This design was run with modified .lib files in place of the original ASAP7 PDK's. Gate delays, capacitances and power were changed (see the excerpt below), so these are not the results of the original ASAP7. The PDK's .lef, .gds and wire RC files are unchanged.

$ cat config.mk
export PLATFORM = asap7
export DESIGN_NAME = cook_timer
export DESIGN_NICKNAME = d
export VERILOG_FILES = /design/src/rtl/cook_timer_pkg.sv /design/src/rtl/sec_tick_gen.sv /design/src/rtl/cook_timer.sv
export SDC_FILE = /design/constraint.sdc
export NUM_CORES = 1
export LEC_CHECK = 0
export BC_NLDM_LIB_FILES = /design/modified/asap7sc7p5t_AO_RVT_FF_nldm_211120.lib /design/modified/asap7sc7p5t_INVBUF_RVT_FF_nldm_220122.lib /design/modified/asap7sc7p5t_OA_RVT_FF_nldm_211120.lib /design/modified/asap7sc7p5t_SIMPLE_RVT_FF_nldm_211120.lib /design/modified/asap7sc7p5t_SEQ_RVT_FF_nldm_220123.lib
export BUFFER_PORTS_ARGS = -buffer_cell BUFx2_ASAP7_75t_R
export CAP_MARGIN = 10
export CORE_MARGIN = 2
export CORE_UTILIZATION = 60
export CORNER = BC
export CTS_CLUSTER_DIAMETER = 50
export DETAILED_ROUTE_END_ITERATION = 10
export GPL_TIMING_DRIVEN = 0
export PLACE_DENSITY_LB_ADDON = 0.2
export SKIP_LAST_GASP = 1
export SLEW_MARGIN = 20
export SYNTH_ARGS = -nofsm -noshare
export SYNTH_HDL_FRONTEND = slang
export SYNTH_SLANG_ARGS = --single-unit
$ cat constraint.sdc
# times in ps, capacitances in fF
create_clock -name clk -period 530 [get_ports clk]
set_input_delay 106 -clock clk [delete_from_list [all_inputs] [get_ports clk]]
set_output_delay 106 -clock clk [all_outputs]
set_load 10 [all_outputs]
$ cat src/rtl/cook_timer_pkg.sv
// Shared definitions for the microwave cook timer: state encoding, limits and
// the seconds-to-MM:SS conversion used by the display path.
package cook_timer_pkg;

  localparam int unsigned MAX_SEC_DEF = 5999;
  localparam int unsigned SEC_W       = 13;
  localparam int unsigned DISP_W      = 14;

  typedef enum logic [2:0] {
    ST_IDLE  = 3'd0,
    ST_SET   = 3'd1,
    ST_RUN   = 3'd2,
    ST_PAUSE = 3'd3,
    ST_DONE  = 3'd4
  } state_e;

  // mm*100 + ss, so the FND stage can split digits with plain decimal math
  function automatic logic [DISP_W-1:0] sec_to_mmss(input logic [SEC_W-1:0] sec);
    logic [SEC_W-1:0] mm;
    logic [SEC_W-1:0] ss;
    mm = sec / SEC_W'(60);
    ss = sec % SEC_W'(60);
    return DISP_W'(mm) * DISP_W'(100) + DISP_W'(ss);
  endfunction

endpackage

$ cat src/rtl/sec_tick_gen.sv
// Free-running period counter; tick is high for one cycle every PERIOD enabled cycles.
module sec_tick_gen #(
  parameter int unsigned PERIOD = 100_000_000
) (
  input  logic clk,
  input  logic reset,
  input  logic clr,
  input  logic en,
  output logic tick
);

  localparam int unsigned CW = (PERIOD > 1) ? $clog2(PERIOD) : 1;

  logic [CW-1:0] r_cnt;
  logic          w_wrap;

  assign w_wrap = (r_cnt == CW'(PERIOD - 1));
  assign tick   = en && w_wrap;

  always_ff @(posedge clk or negedge reset) begin
    if (!reset) begin
      r_cnt <= '0;
    end else if (clr) begin
      r_cnt <= '0;
    end else if (en) begin
      r_cnt <= w_wrap ? '0 : r_cnt + CW'(1);
    end
  end

endmodule

$ cat src/rtl/cook_timer.sv
// Microwave cook-time FSM and countdown feeding the FND controller.
// Optional display blink in PAUSE/DONE is built when COOK_TIMER_BLINK_EN is defined.
module cook_timer
  import cook_timer_pkg::*;
#(
  parameter int unsigned CLK_HZ    = 100_000_000,
  parameter int unsigned MAX_SEC   = MAX_SEC_DEF,
  parameter int unsigned ADD_SMALL = 30,
  parameter int unsigned ADD_BIG   = 60,
  parameter int unsigned DONE_SEC  = 3
) (
  input  logic              clk,
  input  logic              reset,
  input  logic              btn_add_s,
  input  logic              btn_add_b,
  input  logic              btn_start,
  input  logic              btn_stop,
  input  logic              door_open,
  output logic [DISP_W-1:0] disp_data,
  output logic              idle_animation,
  output logic              running,
  output logic              buzzer_en,
  output logic              done_pulse,
  output logic              disp_blank
);

  localparam int unsigned DCW = (DONE_SEC > 1) ? $clog2(DONE_SEC) : 1;

  state_e            r_state, w_state_nxt;
  logic [SEC_W-1:0]  r_remain, w_remain_nxt;
  logic [DCW-1:0]    r_done_cnt, w_done_cnt_nxt;
  logic [DISP_W-1:0] r_disp;
  logic              r_idle, r_run, r_buzz, r_pulse, w_pulse_nxt;
  logic              w_tick, w_tick_en, w_tick_clr;
  logic              w_start, w_add_b, w_add_s, w_has_add;
  logic [SEC_W-1:0]  w_add_val, w_acc;
  logic [SEC_W:0]    w_sum;

  // One button acts per cycle: stop > start > add_b > add_s
  assign w_start   = btn_start && !btn_stop;
  assign w_add_b   = btn_add_b && !btn_start && !btn_stop;
  assign w_add_s   = btn_add_s && !btn_add_b && !btn_start && !btn_stop;
  assign w_has_add = w_add_b || w_add_s;
  assign w_add_val = w_add_b ? SEC_W'(ADD_BIG) : (w_add_s ? SEC_W'(ADD_SMALL) : '0);

  assign w_sum = {1'b0, r_remain} - (SEC_W+1)'(w_tick && (r_state == ST_RUN))
               + (SEC_W+1)'(w_add_val);
  assign w_acc = (w_sum > (SEC_W+1)'(MAX_SEC)) ? SEC_W'(MAX_SEC) : w_sum[SEC_W-1:0];

  // Counter restarts on every entry to RUN/DONE and stays at zero elsewhere
  assign w_tick_en  = (r_state == ST_RUN) || (r_state == ST_DONE);
  assign w_tick_clr = (w_state_nxt != r_state) ||
                      !((w_state_nxt == ST_RUN) || (w_state_nxt == ST_DONE));

  sec_tick_gen #(.PERIOD(CLK_HZ)) u_sec_tick (
    .clk   (clk),
    .reset (reset),
    .clr   (w_tick_clr),
    .en    (w_tick_en),
    .tick  (w_tick)
  );

  always_comb begin
    w_state_nxt    = r_state;
    w_remain_nxt   = r_remain;
    w_done_cnt_nxt = r_done_cnt;
    w_pulse_nxt    = 1'b0;
    case (r_state)
      ST_IDLE: begin
        w_remain_nxt = '0;
        if (w_start && !door_open) begin
          w_state_nxt  = ST_RUN;
          w_remain_nxt = SEC_W'(ADD_SMALL);
        end else if (w_has_add) begin
          w_state_nxt  = ST_SET;
          w_remain_nxt = w_add_val;
        end
      end
      ST_SET, ST_PAUSE: begin
        if (btn_stop) begin
          w_state_nxt  = ST_IDLE;
          w_remain_nxt = '0;
        end else if (w_start && !door_open) begin
          w_state_nxt = ST_RUN;
        end else if (w_has_add) begin
          w_remain_nxt = w_acc;
        end
      end
      ST_RUN: begin
        w_remain_nxt = w_acc;
        if (w_acc == '0) begin
          w_state_nxt    = ST_DONE;
          w_done_cnt_nxt = '0;
          w_pulse_nxt    = 1'b1;
        end else if (door_open || btn_stop) begin
          w_state_nxt = ST_PAUSE;
        end
      end
      ST_DONE: begin
        if (btn_stop || w_start) begin
          w_state_nxt = ST_IDLE;
        end else if (w_has_add) begin
          w_state_nxt  = ST_SET;
          w_remain_nxt = w_add_val;
        end else if (w_tick) begin
          if (r_done_cnt == DCW'(DONE_SEC - 1)) begin
            w_state_nxt = ST_IDLE;
          end else begin
            w_done_cnt_nxt = r_done_cnt + DCW'(1);
          end
        end
      end
      default: begin
        w_state_nxt  = ST_IDLE;
        w_remain_nxt = '0;
      end
    endcase
  end

  // Mode flags are registered from next state so they track r_state exactly
  always_ff @(posedge clk or negedge reset) begin
    if (!reset) begin
      r_state    <= ST_IDLE;
      r_remain   <= '0;
      r_done_cnt <= '0;
      r_disp     <= '0;
      r_idle     <= 1'b1;
      r_run      <= 1'b0;
      r_buzz     <= 1'b0;
      r_pulse    <= 1'b0;
    end else begin
      r_state    <= w_state_nxt;
      r_remain   <= w_remain_nxt;
      r_done_cnt <= w_done_cnt_nxt;
      r_disp     <= sec_to_mmss(r_remain);
      r_idle     <= (w_state_nxt == ST_IDLE);
      r_run      <= (w_state_nxt == ST_RUN);
      r_buzz     <= (w_state_nxt == ST_DONE);
      r_pulse    <= w_pulse_nxt;
    end
  end

  assign disp_data      = r_disp;
  assign idle_animation = r_idle;
  assign running        = r_run;
  assign buzzer_en      = r_buzz;
  assign done_pulse     = r_pulse;

`ifdef COOK_TIMER_BLINK_EN
  logic w_half_tick, w_blink_en, w_blink_on_nxt, w_blink_clr;
  logic r_blank;

  assign w_blink_en     = (r_state == ST_PAUSE) || (r_state == ST_DONE);
  assign w_blink_on_nxt = (w_state_nxt == ST_PAUSE) || (w_state_nxt == ST_DONE);
  assign w_blink_clr    = (w_state_nxt != r_state) || !w_blink_on_nxt;

  sec_tick_gen #(.PERIOD(CLK_HZ / 2)) u_half_tick (
    .clk   (clk),
    .reset (reset),
    .clr   (w_blink_clr),
    .en    (w_blink_en),
    .tick  (w_half_tick)
  );

  // Blank starts high on entry and flips every half second
  always_ff @(posedge clk or negedge reset) begin
    if (!reset) begin
      r_blank <= 1'b0;
    end else if (!w_blink_on_nxt) begin
      r_blank <= 1'b0;
    end else if (w_state_nxt != r_state) begin
      r_blank <= 1'b1;
    end else if (w_half_tick) begin
      r_blank <= ~r_blank;
    end
  end

  assign disp_blank = r_blank;
`else
  assign disp_blank = 1'b0;
`endif

endmodule

$ cat asap7_excerpts/config.mk
# Some lines of asap7/config.mk
# The design's config.mk overrides what is set with ?=.
export DONT_USE_CELLS          = *x1p*_ASAP7* *xp*_ASAP7*
export DONT_USE_CELLS          += SDF* ICG*
export IO_PLACER_H             ?= M4
export IO_PLACER_V             ?= M5
export MIN_ROUTING_LAYER       ?= M2
export MIN_CLK_ROUTING_LAYER   ?= M4
export MAX_ROUTING_LAYER       ?= M7
$ cat asap7_excerpts/tech.lef
# Some lines of asap7/lef/asap7_tech_1x_201209.lef
LAYER M2
  TYPE ROUTING ;
  DIRECTION HORIZONTAL ;
  WIDTH 0.018 ;
  PITCH 0.045 0.036 ;
END M2
LAYER M3
  TYPE ROUTING ;
  DIRECTION VERTICAL ;
  PITCH 0.036 ;
  WIDTH 0.018 ;
END M3
LAYER M4
  TYPE ROUTING ;
  DIRECTION HORIZONTAL ;
  PITCH 0.048 ;
  WIDTH 0.024 ;
END M4
LAYER M5
  TYPE ROUTING ;
  DIRECTION VERTICAL ;
  PITCH 0.048 ;
  WIDTH 0.024 ;
END M5
LAYER M6
  TYPE ROUTING ;
  DIRECTION HORIZONTAL ;
  PITCH 0.064 ;
  WIDTH 0.032 ;
END M6
LAYER M7
  TYPE ROUTING ;
  DIRECTION VERTICAL ;
  PITCH 0.064 ;
  WIDTH 0.032 ;
  TYPE ROUTING ;
  DIRECTION VERTICAL ;
END M7
# Some lines of asap7/lef/asap7sc7p5t_28_R_1x_220121a.lef
SITE asap7sc7p5t
  CLASS CORE ;
  SIZE 0.054 BY 0.270 ;
END asap7sc7p5t
$ cat asap7_excerpts/setRC.tcl
# Some lines of asap7/setRC.tcl
# Resistance in kohm and capacitance in fF, per um of wire. Final timing uses extracted values instead.
set_layer_rc -layer M2 -resistance 4.62311E-02 -capacitance 1.84542E-01
set_layer_rc -layer M3 -resistance 3.63251E-02 -capacitance 1.53955E-01
set_layer_rc -layer M4 -resistance 2.03083E-02 -capacitance 1.89434E-01
set_layer_rc -layer M5 -resistance 1.93005E-02 -capacitance 1.71593E-01
set_layer_rc -layer M6 -resistance 1.18619E-02 -capacitance 1.76146E-01
set_layer_rc -layer M7 -resistance 1.25311E-02 -capacitance 1.47030E-01
set_wire_rc -signal -resistance 3.23151E-02 -capacitance 1.73323E-01
set_wire_rc -clock -resistance 5.13971E-02 -capacitance 1.44549E-01
$ cat asap7_excerpts/modified/cells.lib
/* modified .lib: these are not the original PDK's values */
/* Excerpt of the modified library that the flow read. Cells: for some kinds of gate, the type with
   the most instances after synthesis. It also covers part of the worst setup path after layout.
   Delay tables are given for some arcs of that path, cut to the rows and columns near its slews and
   loads. Of an arc's conditions, only those that set its delay on the path are kept. Further tables
   are examples, with their first few index points only. All files have the units and conditions of
   the first. Other cells, attributes and tables are omitted. */
/* /design/modified/asap7sc7p5t_AO_RVT_FF_nldm_211120.lib (modified) */
library (asap7sc7p5t_AO_RVT_FF_nldm_211120) {
  delay_model : table_lookup;
  capacitive_load_unit (1,ff);
  leakage_power_unit : "1pW";
  time_unit : "1ps";
  voltage_unit : "1V";
  nom_voltage : 0.77;
  lu_table_template (delay_template_7x7_x1) {
    variable_1 : input_net_transition;
    variable_2 : total_output_net_capacitance;
  }
  cell (AO21x1_ASAP7_75t_R) {
    area : 0.08748;
    leakage_power () {
      value : 95.1375;
    }
    pin (Y) {
      direction : output;
      function : "(A1 * A2) + (B)";
      timing () {
        related_pin : "A2";
        timing_sense : positive_unate;
        timing_type : combinational;
        cell_rise (delay_template_7x7_x1) {
          index_1 ("10, 20");
          index_2 ("0.72, 1.44, 2.88");
          values ( \
            "11.9825, 13.9551, 17.4968", \
            "13.8707, 15.8915, 19.4582" \
          );
        }
      }
    }
    pin (A1) {
      direction : input;
      capacitance : 0.520807;
    }
    pin (A2) {
      direction : input;
      capacitance : 0.532705;
    }
    pin (B) {
      direction : input;
      capacitance : 0.532949;
    }
  }
}
/* /design/modified/asap7sc7p5t_INVBUF_RVT_FF_nldm_220122.lib (modified) */
library (asap7sc7p5t_INVBUF_RVT_FF_nldm_211120) {
  lu_table_template (delay_template_7x7_x1) {
    variable_1 : input_net_transition;
    variable_2 : total_output_net_capacitance;
  }
  cell (BUFx2_ASAP7_75t_R) {
    area : 0.0729;
    leakage_power () {
      value : 166.999;
    }
    pin (Y) {
      direction : output;
      function : "A";
      timing () {
        related_pin : "A";
        timing_sense : positive_unate;
        timing_type : combinational;
        cell_rise (delay_template_7x7_x1) {
          index_1 ("5, 10");
          index_2 ("5.76, 11.52, 23.04");
          values ( \
            "11.7406, 16.4742, 25.7797", \
            "12.6792, 17.4119, 26.7148" \
          );
        }
      }
    }
    pin (A) {
      direction : input;
      capacitance : 0.478945;
    }
  }
  cell (INVx1_ASAP7_75t_R) {
    area : 0.04374;
    leakage_power () {
      value : 31.6377;
    }
    pin (Y) {
      direction : output;
      function : "!A";
      timing () {
        related_pin : "A";
        timing_sense : negative_unate;
        timing_type : combinational;
        cell_rise (delay_template_7x7_x1) {
          index_1 ("10, 20");
          index_2 ("1.44, 2.88");
          values ( \
            "6.9302, 9.94468", \
            "9.12813, 12.6987" \
          );
        }
      }
    }
    pin (A) {
      direction : input;
      capacitance : 0.587996;
    }
  }
}
/* /design/modified/asap7sc7p5t_OA_RVT_FF_nldm_211120.lib (modified) */
library (asap7sc7p5t_OA_RVT_FF_nldm_211120) {
  lu_table_template (delay_template_7x7_x1) {
    variable_1 : input_net_transition;
    variable_2 : total_output_net_capacitance;
  }
  cell (OA211x2_ASAP7_75t_R) {
    area : 0.11664;
    pin (Y) {
      direction : output;
      function : "(A1 * B * C) + (A2 * B * C)";
      timing () {
        related_pin : "B";
        timing_sense : positive_unate;
        timing_type : combinational;
        when : "(A1 * !A2 * C)";
        cell_rise (delay_template_7x7_x1) {
          index_1 ("10, 20");
          index_2 ("1.44, 2.88, 5.76");
          values ( \
            "17.854, 20.2959, 24.3579", \
            "19.6688, 22.1111, 26.1697" \
          );
        }
      }
    }
    pin (A1) {
      direction : input;
      capacitance : 0.481638;
    }
    pin (A2) {
      direction : input;
      capacitance : 0.507673;
    }
    pin (B) {
      direction : input;
      capacitance : 0.388945;
    }
    pin (C) {
      direction : input;
      capacitance : 0.398062;
    }
  }
  cell (OA21x2_ASAP7_75t_R) {
    area : 0.10206;
    leakage_power () {
      value : 110.105;
    }
    pin (Y) {
      direction : output;
      function : "(A1 * B) + (A2 * B)";
    }
    pin (A1) {
      direction : input;
      capacitance : 0.550338;
    }
    pin (A2) {
      direction : input;
      capacitance : 0.577156;
    }
    pin (B) {
      direction : input;
      capacitance : 0.566326;
    }
  }
}
/* /design/modified/asap7sc7p5t_SIMPLE_RVT_FF_nldm_211120.lib (modified) */
library (asap7sc7p5t_SIMPLE_RVT_FF_nldm_250407) {
  lu_table_template (delay_template_7x7) {
    variable_1 : input_net_transition;
    variable_2 : total_output_net_capacitance;
  }
  power_lut_template (power_template_7x7) {
    variable_1 : input_transition_time;
    variable_2 : total_output_net_capacitance;
  }
  cell (AND2x2_ASAP7_75t_R) {
    area : 0.08748;
    pin (Y) {
      direction : output;
      function : "(A * B)";
      timing () {
        related_pin : "B";
        timing_sense : positive_unate;
        timing_type : combinational;
        cell_rise (delay_template_7x7) {
          index_1 ("5, 10, 20, 40");
          index_2 ("1.44, 2.88");
          values ( \
            "7.71288, 9.04392", \
            "8.48392, 9.80919", \
            "9.89722, 11.2218", \
            "11.766, 13.1173" \
          );
        }
      }
    }
    pin (A) {
      direction : input;
      capacitance : 0.610769;
    }
    pin (B) {
      direction : input;
      capacitance : 0.623172;
    }
  }
  cell (AND3x1_ASAP7_75t_R) {
    area : 0.08748;
    cell_leakage_power : 60.6134;
    leakage_power () {
      value : 60.6134;
    }
    pin (Y) {
      direction : output;
      function : "(A * B * C)";
    }
    pin (A) {
      direction : input;
      capacitance : 0.705588;
    }
    pin (B) {
      direction : input;
      capacitance : 0.661443;
    }
    pin (C) {
      direction : input;
      capacitance : 0.69705;
    }
  }
  cell (FAx1_ASAP7_75t_R) {
    area : 0.20412;
    cell_leakage_power : 183.242;
    leakage_power () {
      value : 183.242;
    }
    pin (CON) {
      direction : output;
      function : "(!A * !B) + (!A * !CI) + (!B * !CI)";
      timing () {
        related_pin : "CI";
        timing_sense : negative_unate;
        timing_type : combinational;
        when : "(A * !B)";
        cell_fall (delay_template_7x7) {
          index_1 ("10, 20");
          index_2 ("0.72, 1.44, 2.88, 5.76");
          values ( \
            "8.45825, 10.5417, 14.6064, 22.6177", \
            "10.4347, 12.584, 16.6598, 24.6979" \
          );
        }
      }
    }
    pin (SN) {
      direction : output;
      function : "(A * B * !CI) + (A * !B * CI) + (!A * B * CI) + (!A * !B * !CI)";
    }
    pin (A) {
      direction : input;
      capacitance : 2.20674;
    }
    pin (B) {
      direction : input;
      capacitance : 2.42134;
    }
    pin (CI) {
      direction : input;
      capacitance : 1.78339;
    }
  }
  cell (NAND2x1_ASAP7_75t_R) {
    area : 0.08748;
    cell_leakage_power : 132.171;
    leakage_power () {
      value : 132.171;
    }
    pin (Y) {
      direction : output;
      function : "(!A) + (!B)";
      timing () {
        related_pin : "A";
        timing_sense : negative_unate;
        timing_type : combinational;
        cell_rise (delay_template_7x7) {
          index_1 ("5, 10");
          index_2 ("0.72, 1.44, 2.88");
          values ( \
            "4.34277, 5.46403, 7.64361", \
            "5.26063, 6.38859, 8.58301" \
          );
        }
      }
      internal_power () {
        related_pin : "B";
        rise_power (power_template_7x7) {
          index_1 ("5, 10, 20");
          index_2 ("0.72, 1.44");
          values ( \
            "0.235683, 0.257677", \
            "0.214957, 0.234039", \
            "0.207629, 0.219045" \
          );
        }
      }
    }
    pin (A) {
      direction : input;
      capacitance : 1.06819;
    }
    pin (B) {
      direction : input;
      capacitance : 1.06974;
    }
  }
  cell (NOR2x1_ASAP7_75t_R) {
    area : 0.08748;
    cell_leakage_power : 65.1395;
    leakage_power () {
      value : 65.1395;
    }
    pin (Y) {
      direction : output;
      function : "(!A * !B)";
      timing () {
        related_pin : "A";
        timing_sense : negative_unate;
        timing_type : combinational;
        cell_rise (delay_template_7x7) {
          index_1 ("10, 20, 40");
          index_2 ("0.72, 1.44");
          values ( \
            "8.25938, 10.271", \
            "9.87965, 12.278", \
            "12.0571, 15.0082" \
          );
        }
      }
    }
    pin (A) {
      direction : input;
      capacitance : 1.15481;
    }
    pin (B) {
      direction : input;
      capacitance : 1.17044;
    }
  }
  cell (OR3x1_ASAP7_75t_R) {
    area : 0.08748;
    cell_leakage_power : 133.964;
    leakage_power () {
      value : 133.964;
    }
    pin (Y) {
      direction : output;
      function : "(A) + (B) + (C)";
      timing () {
        related_pin : "C";
        timing_sense : positive_unate;
        timing_type : combinational;
        cell_fall (delay_template_7x7) {
          index_1 ("10, 20, 40");
          index_2 ("1.44, 2.88");
          values ( \
            "18.0949, 21.4163", \
            "19.4138, 22.7368", \
            "21.4694, 24.8883" \
          );
        }
      }
    }
    pin (A) {
      direction : input;
      capacitance : 0.496808;
    }
    pin (B) {
      direction : input;
      capacitance : 0.466022;
    }
    pin (C) {
      direction : input;
      capacitance : 0.491164;
    }
  }
  cell (TIEHIx1_ASAP7_75t_R) {
    area : 0.04374;
    cell_leakage_power : 1.19349;
    leakage_power () {
      value : 1.19349;
    }
    pin (H) {
      direction : output;
      function : "1";
    }
  }
  cell (XNOR2x2_ASAP7_75t_R) {
    area : 0.16038;
    cell_leakage_power : 310.274;
    leakage_power () {
      value : 310.274;
    }
    pin (Y) {
      direction : output;
      function : "(A * B) + (!A * !B)";
      timing () {
        related_pin : "B";
        timing_sense : non_unate;
        timing_type : combinational;
        cell_rise (delay_template_7x7) {
          index_1 ("5, 10, 20, 40");
          index_2 ("1.44, 2.88");
          values ( \
            "14.1963, 15.7874", \
            "15.2236, 16.8099", \
            "17.0676, 18.6529", \
            "19.5888, 21.1757" \
          );
        }
      }
      internal_power () {
        related_pin : "B";
        rise_power (power_template_7x7) {
          index_1 ("5, 10");
          index_2 ("1.44, 2.88, 5.76");
          values ( \
            "1.97314, 2.00428, 2.03071", \
            "1.95429, 1.98357, 2.01161" \
          );
        }
      }
    }
    pin (A) {
      direction : input;
      capacitance : 1.17964;
    }
    pin (B) {
      direction : input;
      capacitance : 1.10563;
    }
  }
}
/* /design/modified/asap7sc7p5t_SEQ_RVT_FF_nldm_220123.lib (modified) */
library (asap7sc7p5t_SEQ_RVT_FF_nldm_220123) {
  lu_table_template (delay_template_7x7) {
    variable_1 : input_net_transition;
    variable_2 : total_output_net_capacitance;
  }
  power_lut_template (passive_power_template_7x1) {
    variable_1 : input_transition_time;
  }
  cell (DFFASRHQNx1_ASAP7_75t_R) {
    area : 0.37908;
    leakage_power () {
      value : 190.671;
    }
    pin (QN) {
      direction : output;
      function : "IQN";
      timing () {
        related_pin : "CLK";
        timing_sense : non_unate;
        timing_type : rising_edge;
        cell_fall (delay_template_7x7) {
          index_1 ("5, 10");
          index_2 ("0.72, 1.44");
          values ( \
            "37.2528, 41.2495", \
            "38.8157, 42.8175" \
          );
        }
      }
    }
    pin (CLK) {
      direction : input;
      capacitance : 0.392459;
      internal_power () {
        when : "(!D * !RESETN * !SETN * !QN)";
        rise_power (passive_power_template_7x1) {
          index_1 ("5, 10");
          values ( \
            "0.511785, 0.50438" \
          );
        }
      }
    }
    pin (D) {
      direction : input;
      capacitance : 0.486275;
    }
    pin (RESETN) {
      direction : input;
      capacitance : 0.626269;
    }
    pin (SETN) {
      direction : input;
      capacitance : 0.908279;
    }
    ff (IQN,IQNN) {
      clear : "!SETN";
      clocked_on : "CLK";
      next_state : "!D";
      preset : "!RESETN";
    }
  }
}
# results with the modified .lib
After elaboration in Yosys (flattened, before gate mapping)
Cells that the tools add are included.
{"block": "op_classes", "addsub": 5, "n_mul": 1, "div_mod_pow": 2, "n_lt_le_gt_ge": 1, "eq_ne": 17, "mux": 33, "n_reduce_logical": 28}
{"op": "$mux 27", "n": 3}
{"op": "$mux 13", "n": 6}
{"op": "$pmux 13 s4", "n": 1}
{"op": "$mux 3", "n": 10}
{"op": "$add 27x1->27 const B", "n": 1}
{"op": "$eq 27x27->1 const B", "n": 1}
{"op": "$mux 6", "n": 3}
{"op": "$add 14x13->14", "n": 1}
{"op": "$add 14x6->14", "n": 1}
{"op": "$gt 14x13->1 const B", "n": 1}
{"op": "$sub 13x1->14", "n": 1}
{"op": "$div 13x6->13 const B", "n": 1}
{"op": "$logic_not 13->1", "n": 1}
{"op": "$mod 13x6->13 const B", "n": 1}
{"op": "$mul 13x5->12 const B", "n": 1}
{"op": "$pmux 3 s4", "n": 1}
{"op": "$mux 2", "n": 5}
{"op": "$ne 2x2->1 const B", "n": 5}
{"op": "$eq 3x2->1 const B", "n": 3}
{"op": "$logic_and 1x1->1", "n": 9}
{"op": "$eq 3x3->1 const B", "n": 2}
{"op": "$logic_not 3->1", "n": 2}
{"op": "$logic_or 1x1->1", "n": 6}
{"op": "$ne 3x3->1 const B", "n": 2}
{"op": "13 further kinds", "n": 19}
{"block": "word_totals", "reg_bits": 63, "inputBits": 7, "word_cells": 96}

Longest topological paths before layout
{"block": "depth", "word_depth": 17, "ltp_mapped": 30}

Hierarchy
Synthesis repeated with hierarchy kept, for this count alone.
{"block": "unflattened", "cells_unflattened": 691, "area_unflattened_um2": 87.844}
{"module": "cook_timer", "instances": 1, "cells_each": 552, "area_per_inst_um2": 66.193, "seq_area_each_um2": 13.268}
{"module": "sec_tick_gen", "instances": 1, "cells_each": 139, "area_per_inst_um2": 21.651, "seq_area_each_um2": 10.235}

Worst setup path after synthesis
Ideal clock, no wire load.
{"block": "synth_timing", "path_kind": "reg-to-reg", "from": "register u_sec_tick.r_cnt[0]", "to": "register u_sec_tick.r_cnt[21]", "setup_time_ps": 14.7, "arrival_ps": 482.4, "t_required_ps": 515.3, "path_slack_ps": 32.9, "stages_incl_launch_ff": 31, "synth_period_minus_slack_ps": 497.1, "cell_sequence": "DFFASRHQNx1 OR3x1 OR2x2 OR3x1 OR3x1 OR5x1 NOR2x1 AO21x1 FAx1 INVx1 FAx1 FAx1 BUFx2 INVx1 AO21x1 NAND2x1 AND4x1 OA22x2 AND2x2 AO32x1 XNOR2x2 OA21x2 OA21x2 AND5x1 OR2x2 OA222x2 OA211x2 BUFx2 AND2x2 BUFx2 AND3x1"}
{"block": "synth_between", "elab_chain_len": 15}
{"item": "start: declaration", "line_no": "sec_tick_gen.sv:14", "text": "logic [CW-1:0] r_cnt;"}
{"item": "start signal: assignment", "line_no": "sec_tick_gen.sv:26", "text": "r_cnt <= w_wrap ? '0 : r_cnt + CW'(1);"}
{"item": "$eq 27x27->1", "line_no": "sec_tick_gen.sv:17", "text": "assign w_wrap = (r_cnt == CW'(PERIOD - 1));"}
{"item": "$logic_and 1x1->1", "line_no": "sec_tick_gen.sv:18", "text": "assign tick = en && w_wrap;"}
{"item": "$logic_and 1x1->1", "line_no": "cook_timer.sv:46", "text": "assign w_sum = {1'b0, r_remain} - (SEC_W+1)'(w_tick && (r_state == ST_RUN))"}
{"item": "$sub 13x1->14", "line_no": "cook_timer.sv:46"}
{"item": "$add 14x6->14", "line_no": "cook_timer.sv:47", "text": "+ (SEC_W+1)'(w_add_val);"}
{"item": "$gt 14x13->1", "line_no": "cook_timer.sv:48", "text": "assign w_acc = (w_sum > (SEC_W+1)'(MAX_SEC)) ? SEC_W'(MAX_SEC) : w_sum[SEC_W-1:0];"}
{"item": "$mux 13", "line_no": "cook_timer.sv:48"}
{"item": "$logic_not 13->1", "line_no": "cook_timer.sv:91", "text": "if (w_acc == '0) begin"}
{"item": "$mux 3", "line_no": "cook_timer.sv:91"}
{"item": "$pmux 3 s4", "line_no": "cook_timer.sv:68", "text": "case (r_state)"}
{"item": "$eq 3x2->1 or $eq 3x3->1 (tied branches)", "line_no": "cook_timer.sv:53", "text": "!((w_state_nxt == ST_RUN) || (w_state_nxt == ST_DONE));"}
{"item": "$logic_or 1x1->1", "line_no": "cook_timer.sv:53"}
{"item": "$logic_not 1->1", "line_no": "cook_timer.sv:53"}
{"item": "$logic_or 1x1->1", "line_no": "cook_timer.sv:52", "text": "assign w_tick_clr = (w_state_nxt != r_state) ||"}
{"item": "$mux 27 or $reduce_bool 2->1 (tied branches)"}
Parallel ways exist; a longest one is shown, timed or not. The select of a mux whose other input is x is not followed.
A chain may end at the register's enable or synchronous reset.

Worst setup path in the final report
{"block": "layout_timing", "from": "register u_sec_tick.r_cnt[1]", "to": "register u_sec_tick.r_cnt[13]"}
Same word-level chain as after synthesis.

Use of the excerpt's cells after synthesis
{"cell": "INVx1", "n": 65, "total_area_um2": 2.843}
{"cell": "NAND2x1", "n": 64, "total_area_um2": 5.599}
{"cell": "DFFASRHQNx1", "n": 62, "total_area_um2": 23.503}
{"cell": "AO21x1", "n": 58, "total_area_um2": 5.074}
{"cell": "AND3x1", "n": 52, "total_area_um2": 4.549}
{"cell": "OR3x1", "n": 44, "total_area_um2": 3.849}
{"cell": "AND2x2", "n": 42, "total_area_um2": 3.674}
{"cell": "BUFx2", "n": 36, "total_area_um2": 2.624}
{"cell": "XNOR2x2", "n": 33, "total_area_um2": 5.293}
{"cell": "OA21x2", "n": 29, "total_area_um2": 2.960}
{"cell": "NOR2x1", "n": 24, "total_area_um2": 2.100}
{"cell": "OA211x2", "n": 16, "total_area_um2": 1.866}
{"cell": "FAx1", "n": 5, "total_area_um2": 1.021}
{"cell": "TIEHIx1", "n": 1, "total_area_um2": 0.044}
{"cell": "other types (32)", "n": 194, "total_area_um2": 25.282}
{"cell": "all cells", "n": 725, "total_area_um2": 90.279}

Worst setup path after layout, arc by arc
Extracted parasitics: loads include the wires, and delays are computed at the effective capacitance, not at the whole load.
{"block": "layout_path_start", "path_kind": "reg-to-reg", "launch_clk_at_ps": 26.9}
{"cell": "DFFASRHQNx1", "arc": "CLK -> QN", "edges": "rise -> fall", "input_wire_delay_ps": 0.0, "in_slew_ps": 9.7, "load_fF": 1.28, "cell_delay_ps": 41.8}
{"cell": "OR3x1", "arc": "C -> Y", "edges": "fall -> fall", "input_wire_delay_ps": 0.1, "in_slew_ps": 18.3, "load_fF": 2.52, "cell_delay_ps": 21.5}
{"cell": "OR2x2", "arc": "B -> Y", "edges": "fall -> fall", "input_wire_delay_ps": 0.3, "in_slew_ps": 14.0, "load_fF": 3.25, "cell_delay_ps": 16.9}
{"cell": "OR3x1", "arc": "A -> Y", "edges": "fall -> fall", "input_wire_delay_ps": 0.4, "in_slew_ps": 10.3, "load_fF": 2.49, "cell_delay_ps": 19.4}
{"cell": "OR3x1", "arc": "A -> Y", "edges": "fall -> fall", "input_wire_delay_ps": 0.3, "in_slew_ps": 13.9, "load_fF": 2.69, "cell_delay_ps": 20.7}
{"cell": "OR5x1", "arc": "B -> Y", "edges": "fall -> fall", "input_wire_delay_ps": 0.2, "in_slew_ps": 14.7, "load_fF": 4.11, "cell_delay_ps": 31.9}
{"cell": "NOR2x1", "arc": "A -> Y", "edges": "fall -> rise", "input_wire_delay_ps": 1.0, "in_slew_ps": 24.0, "load_fF": 1.36, "cell_delay_ps": 12.5}
{"cell": "AO21x1", "arc": "A2 -> Y", "edges": "rise -> rise", "input_wire_delay_ps": 0.1, "in_slew_ps": 13.9, "load_fF": 2.03, "cell_delay_ps": 16.1}
{"cell": "FAx1", "arc": "CI -> CON", "edges": "rise -> fall", "input_wire_delay_ps": 0.2, "in_slew_ps": 13.7, "load_fF": 0.66, "cell_delay_ps": 9.0}
{"cell": "INVx1", "arc": "A -> Y", "edges": "fall -> rise", "input_wire_delay_ps": 0.0, "in_slew_ps": 12.1, "load_fF": 1.90, "cell_delay_ps": 8.3}
{"cell": "FAx1", "arc": "CI -> CON", "edges": "rise -> fall", "input_wire_delay_ps": 0.1, "in_slew_ps": 11.5, "load_fF": 2.18, "cell_delay_ps": 12.8}
{"cell": "FAx1", "arc": "CI -> CON", "edges": "fall -> rise", "input_wire_delay_ps": 0.2, "in_slew_ps": 20.2, "load_fF": 0.65, "cell_delay_ps": 12.0}
{"cell": "(+7 left out)"}
{"cell": "AO32x1", "arc": "B2 -> Y", "edges": "rise -> rise", "input_wire_delay_ps": 0.1, "in_slew_ps": 3.1, "load_fF": 2.35, "cell_delay_ps": 19.1}
{"cell": "XNOR2x2", "arc": "B -> Y", "edges": "rise -> rise", "input_wire_delay_ps": 0.2, "in_slew_ps": 17.0, "load_fF": 1.50, "cell_delay_ps": 16.5}
{"cell": "OA21x2", "arc": "B -> Y", "edges": "rise -> rise", "input_wire_delay_ps": 0.1, "in_slew_ps": 6.4, "load_fF": 0.64, "cell_delay_ps": 12.8}
{"cell": "OA21x2", "arc": "A2 -> Y", "edges": "rise -> rise", "input_wire_delay_ps": 0.0, "in_slew_ps": 5.3, "load_fF": 4.03, "cell_delay_ps": 16.5}
{"cell": "AND5x1", "arc": "C -> Y", "edges": "rise -> rise", "input_wire_delay_ps": 0.2, "in_slew_ps": 14.1, "load_fF": 2.81, "cell_delay_ps": 18.5}
{"cell": "OR2x2", "arc": "B -> Y", "edges": "rise -> rise", "input_wire_delay_ps": 0.7, "in_slew_ps": 13.2, "load_fF": 2.04, "cell_delay_ps": 13.1}
{"cell": "OA222x2", "arc": "B1 -> Y", "edges": "rise -> rise", "input_wire_delay_ps": 0.2, "in_slew_ps": 7.6, "load_fF": 3.26, "cell_delay_ps": 24.6}
{"cell": "OA211x2", "arc": "B -> Y", "edges": "rise -> rise", "input_wire_delay_ps": 0.3, "in_slew_ps": 14.9, "load_fF": 0.68, "cell_delay_ps": 17.4}
{"cell": "BUFx2", "arc": "A -> Y", "edges": "rise -> rise", "input_wire_delay_ps": 0.1, "in_slew_ps": 6.7, "load_fF": 6.66, "cell_delay_ps": 12.0}
{"cell": "AND2x2", "arc": "B -> Y", "edges": "rise -> rise", "input_wire_delay_ps": 1.8, "in_slew_ps": 15.8, "load_fF": 1.46, "cell_delay_ps": 9.3}
{"cell": "BUFx2", "arc": "A -> Y", "edges": "rise -> rise", "input_wire_delay_ps": 0.1, "in_slew_ps": 4.6, "load_fF": 8.07, "cell_delay_ps": 13.1}
{"cell": "AND3x1", "arc": "B -> Y", "edges": "rise -> rise", "input_wire_delay_ps": 0.7, "in_slew_ps": 17.4, "load_fF": 0.66, "cell_delay_ps": 10.0}
{"block": "layout_path_end", "arrival_ps": 531.4, "t_required_ps": 542.7, "path_slack_ps": 11.3}

# results with the modified .lib
==> flow_metrics.env <==
export IMPL_status="complete, no violations"
export IMPL_ff2ff_path_depth=30
export IMPL_power_mw=2.03
export IMPL_worstPathArrival_ps=531
export IMPL_path_clk_slew_ps=10
export IMPL_yosysSeqAreaShare=0.260
export IMPL_timing_final_hold_violations=0
export IMPL_clk_latency_ps=27
export IMPL_whs_path_depth=2
export IMPL_synth_area_um2=90.3
export IMPL_dr_wl_m4_um=161
export IMPL_grt_pass1_vias=6402
export IMPL_die_area_um2=265
export IMPL_netlist_instances=725
export IMPL_cp_slowest_stage_delay_ps=42
export IMPL_first_pass_iters=4
export IMPL_vias=7044
export IMPL_leakagePower_nw=82.1
export IMPL_wl_per_cell_um=1.90
export IMPL_design_area_um2=99.6
export IMPL_worst_pin_slew_ps=121
export IMPL_synth_compound_area_frac=0.256
export IMPL_coreArea_um2=145
export IMPL_dp_hpwl_um=1360
export IMPL_cts_root_buf="BUFx4"
export IMPL_cts_tree="built"
export IMPL_ctsHoldBuffers=0
export IMPL_area_delta_synth_final_pct=10.3
export IMPL_num_antenna_cells=0
export IMPL_synth_comb_area_leader="simple AND/OR/NAND/NOR gates"
export IMPL_fin_crit_sh=0.979
export IMPL_crit_path_end_kind="flip-flop"
export IMPL_fin_crit_ps=519
export IMPL_synth_cell_types=46
export IMPL_synth_simple_area_share=0.315
export IMPL_via_per_inst=7.64
export IMPL_m2Wirelength_um=606
export IMPL_path_class="reg2reg"
export IMPL_grt_max_degree=63
export IMPL_syn_area_per_cell_um2=0.125
export IMPL_place_congestion=0.608
export IMPL_rows=44
export IMPL_yosysWarnings=1
export IMPL_die_height_um=16.3
export IMPL_clock_skew_ps=1.95
export IMPL_die_w_um=16.3
export IMPL_place_area_um2=97.2
export IMPL_initial_utilization=0.623
export IMPL_cp_max_fo=10
export IMPL_clock_sinks=62
export IMPL_pin_count=26
export IMPL_async_flop_share=1.00
export IMPL_synth_adder_area_share=0.0186
export IMPL_ir_drop_v=0.00482
export IMPL_drtAntennaViolNets=0
export IMPL_grt_ovfl_total=0
export IMPL_yosys_area_share_xor_xnor=0.0801
export IMPL_fmax_ghz=1.93
export IMPL_wirelength_um=1750
export IMPL_cts_buffers=9
export IMPL_track_usage=0.0803
export IMPL_cts_path_max_buffers=2
export IMPL_port_buffers=23
export IMPL_drt_iter0_markers=181
export IMPL_slew_headroom=0.621
export IMPL_maxCapViolCount=0
export IMPL_layout_common_cells="INVx1, NAND2x1, DFFASRHQNx1, TIEHIx1, BUFx2"
export IMPL_synth_seq_cells=62
export IMPL_holdWs_ps=39.2
export IMPL_synth_ff_type="DFFASRHQNx1"
export IMPL_cp_start_kind="flip-flop"
export IMPL_power_density_mw_per_mm2=20400
export IMPL_grt_pass1_wl_um=2890
export IMPL_ctsHtreeMaxLevel=3
export IMPL_critPathRequiredTime_ps=543
export IMPL_m3WireLength_um=942
export IMPL_layout_drive_gt1_share=0.326
export IMPL_nets=841
export IMPL_drv_slew=0
export IMPL_drcViolationCount=0
export IMPL_reg2reg_setup_slack_ps=11
export IMPL_final_common_cell="INVx1"
export IMPL_setup_viol=0
export IMPL_hp_class="reg2reg"
export IMPL_cp_slowest_cell="DFFASRHQNx1"
[final timing paths]
check / to / start
hold reg to reg: u_sec_tick.r_cnt[16] / u_sec_tick.r_cnt[16]
setup / recovery: u_sec_tick.r_cnt[13] / u_sec_tick.r_cnt[1]
min in group asynchronous: u_sec_tick.r_cnt[22] / reset
setup reg to reg: u_sec_tick.r_cnt[13] / u_sec_tick.r_cnt[1]
hold / removal: u_sec_tick.r_cnt[16] / u_sec_tick.r_cnt[16]
max in group asynchronous: idle_animation / reset
[repair_timing]
| item | in CTS | in global routing |
|---|---|---|
| setup buffers | 2 | 7 |
| gates resized for setup | 0 | 2 |
| pin swaps | 0 | 4 |
| hold endpoints to repair | 0 | 0 |
| setup endpoints to repair | 10 | 20 |
[per-layer routing]
layer	part of all wire	global-route usage	up-vias
M4	0.092	0.0157	44
M7	0	0.000433	-
M3	0.54	0.177	453
M1	-	-	2706
M5	0.022	0.0219	0
M2	0.35	0.170	3841
M6	0	0	0
[power by group]
group          internal (mW)  switching (mW)  total [mW]
clock network         0.0522          0.0605       0.113
logic                  0.858           0.739        1.60
registers              0.301          0.0194       0.321
total                   1.21           0.819        2.03
[stage by stage]
step,util,TNS [ps],setup WS [ps],instances
after floorplan,-,0,32.9,786
after global placement,0.670,0,3.92,897
after detailed placement,0.670,-18.1,-2.04,897
after CTS,0.682,0,4.28,915
after global routing,0.687,-1.08,-0.326,922
final,0.687,0,11.3,922
[critical path, delay by kind of cell (launching register included)]
kind / cells / cell delay [ps]
buf+inv: 5 / 58
compound gates: 8 / 139
flops: 1 / 42
simple gates: 13 / 205
xor+xnor: 1 / 17
fa+ha+maj: 3 / 34
[area by class of cell]
cell class,count,area (um^2)
clock buffers,11,1.17
multi-input cells,553,60.5
fillers,811,45.4
tie cells,63,2.76
flip-flops and latches,62,23.5
well taps,88,2.57
clock inverters,5,0.379
inverters,65,2.84
repair buffers,32,2.46
plain buffers,43,3.38
[state kept, by name, indices dropped and copies added (netlist names)]
register          flops
buzzer_en             1
r_done_cnt            2
r_remain             13
idle_animation        1
done_pulse            1
running               1
disp_data            14
r_state               2
u_sec_tick.r_cnt     27
[cells in the mapped netlist, types with 5 or more instances]
cell | instances | share of area
INVx1 | 65 | 0.031
AOI211x1 | 8 | 0.016
NOR3x1 | 5 | 0.0089
DFFASRHQNx1 | 62 | 0.26
AND3x1 | 52 | 0.050
AO221x1 | 7 | 0.011
NAND3x1 | 7 | 0.012
OR3x1 | 44 | 0.043
FAx1 | 5 | 0.011
XOR2x2 | 11 | 0.020
OR4x1 | 18 | 0.020
AO32x1 | 10 | 0.013
AOI22x1 | 9 | 0.015
AOI21x1 | 11 | 0.014
OA21x2 | 29 | 0.033
OAI21x1 | 16 | 0.021
XNOR2x2 | 33 | 0.059
MAJx2 | 5 | 0.0073
OR5x1 | 7 | 0.0090
BUFx2 | 36 | 0.029
AND4x1 | 13 | 0.015
NOR2x1 | 24 | 0.023
AO21x1 | 58 | 0.056
AND2x2 | 42 | 0.041
OA211x2 | 16 | 0.021
OAI22x1 | 5 | 0.0081
OR2x2 | 24 | 0.023
NAND2x1 | 64 | 0.062
AO211x2 | 5 | 0.013
[cell families (layout without fill, tap and decap cells)]
group / count (synthesis) / after routing
XOR/XNOR: 45 / 45
flip-flops: 62 / 62
adder cells (fa/ha/maj): 10 / 10
AO/OA/AOI/OAI: 193 / 193
buffers and inverters: 108 / 156
other: 2 / 63
AND/OR/NAND/NOR: 305 / 305
No activity file was read; power rests on OpenSTA's default activity.
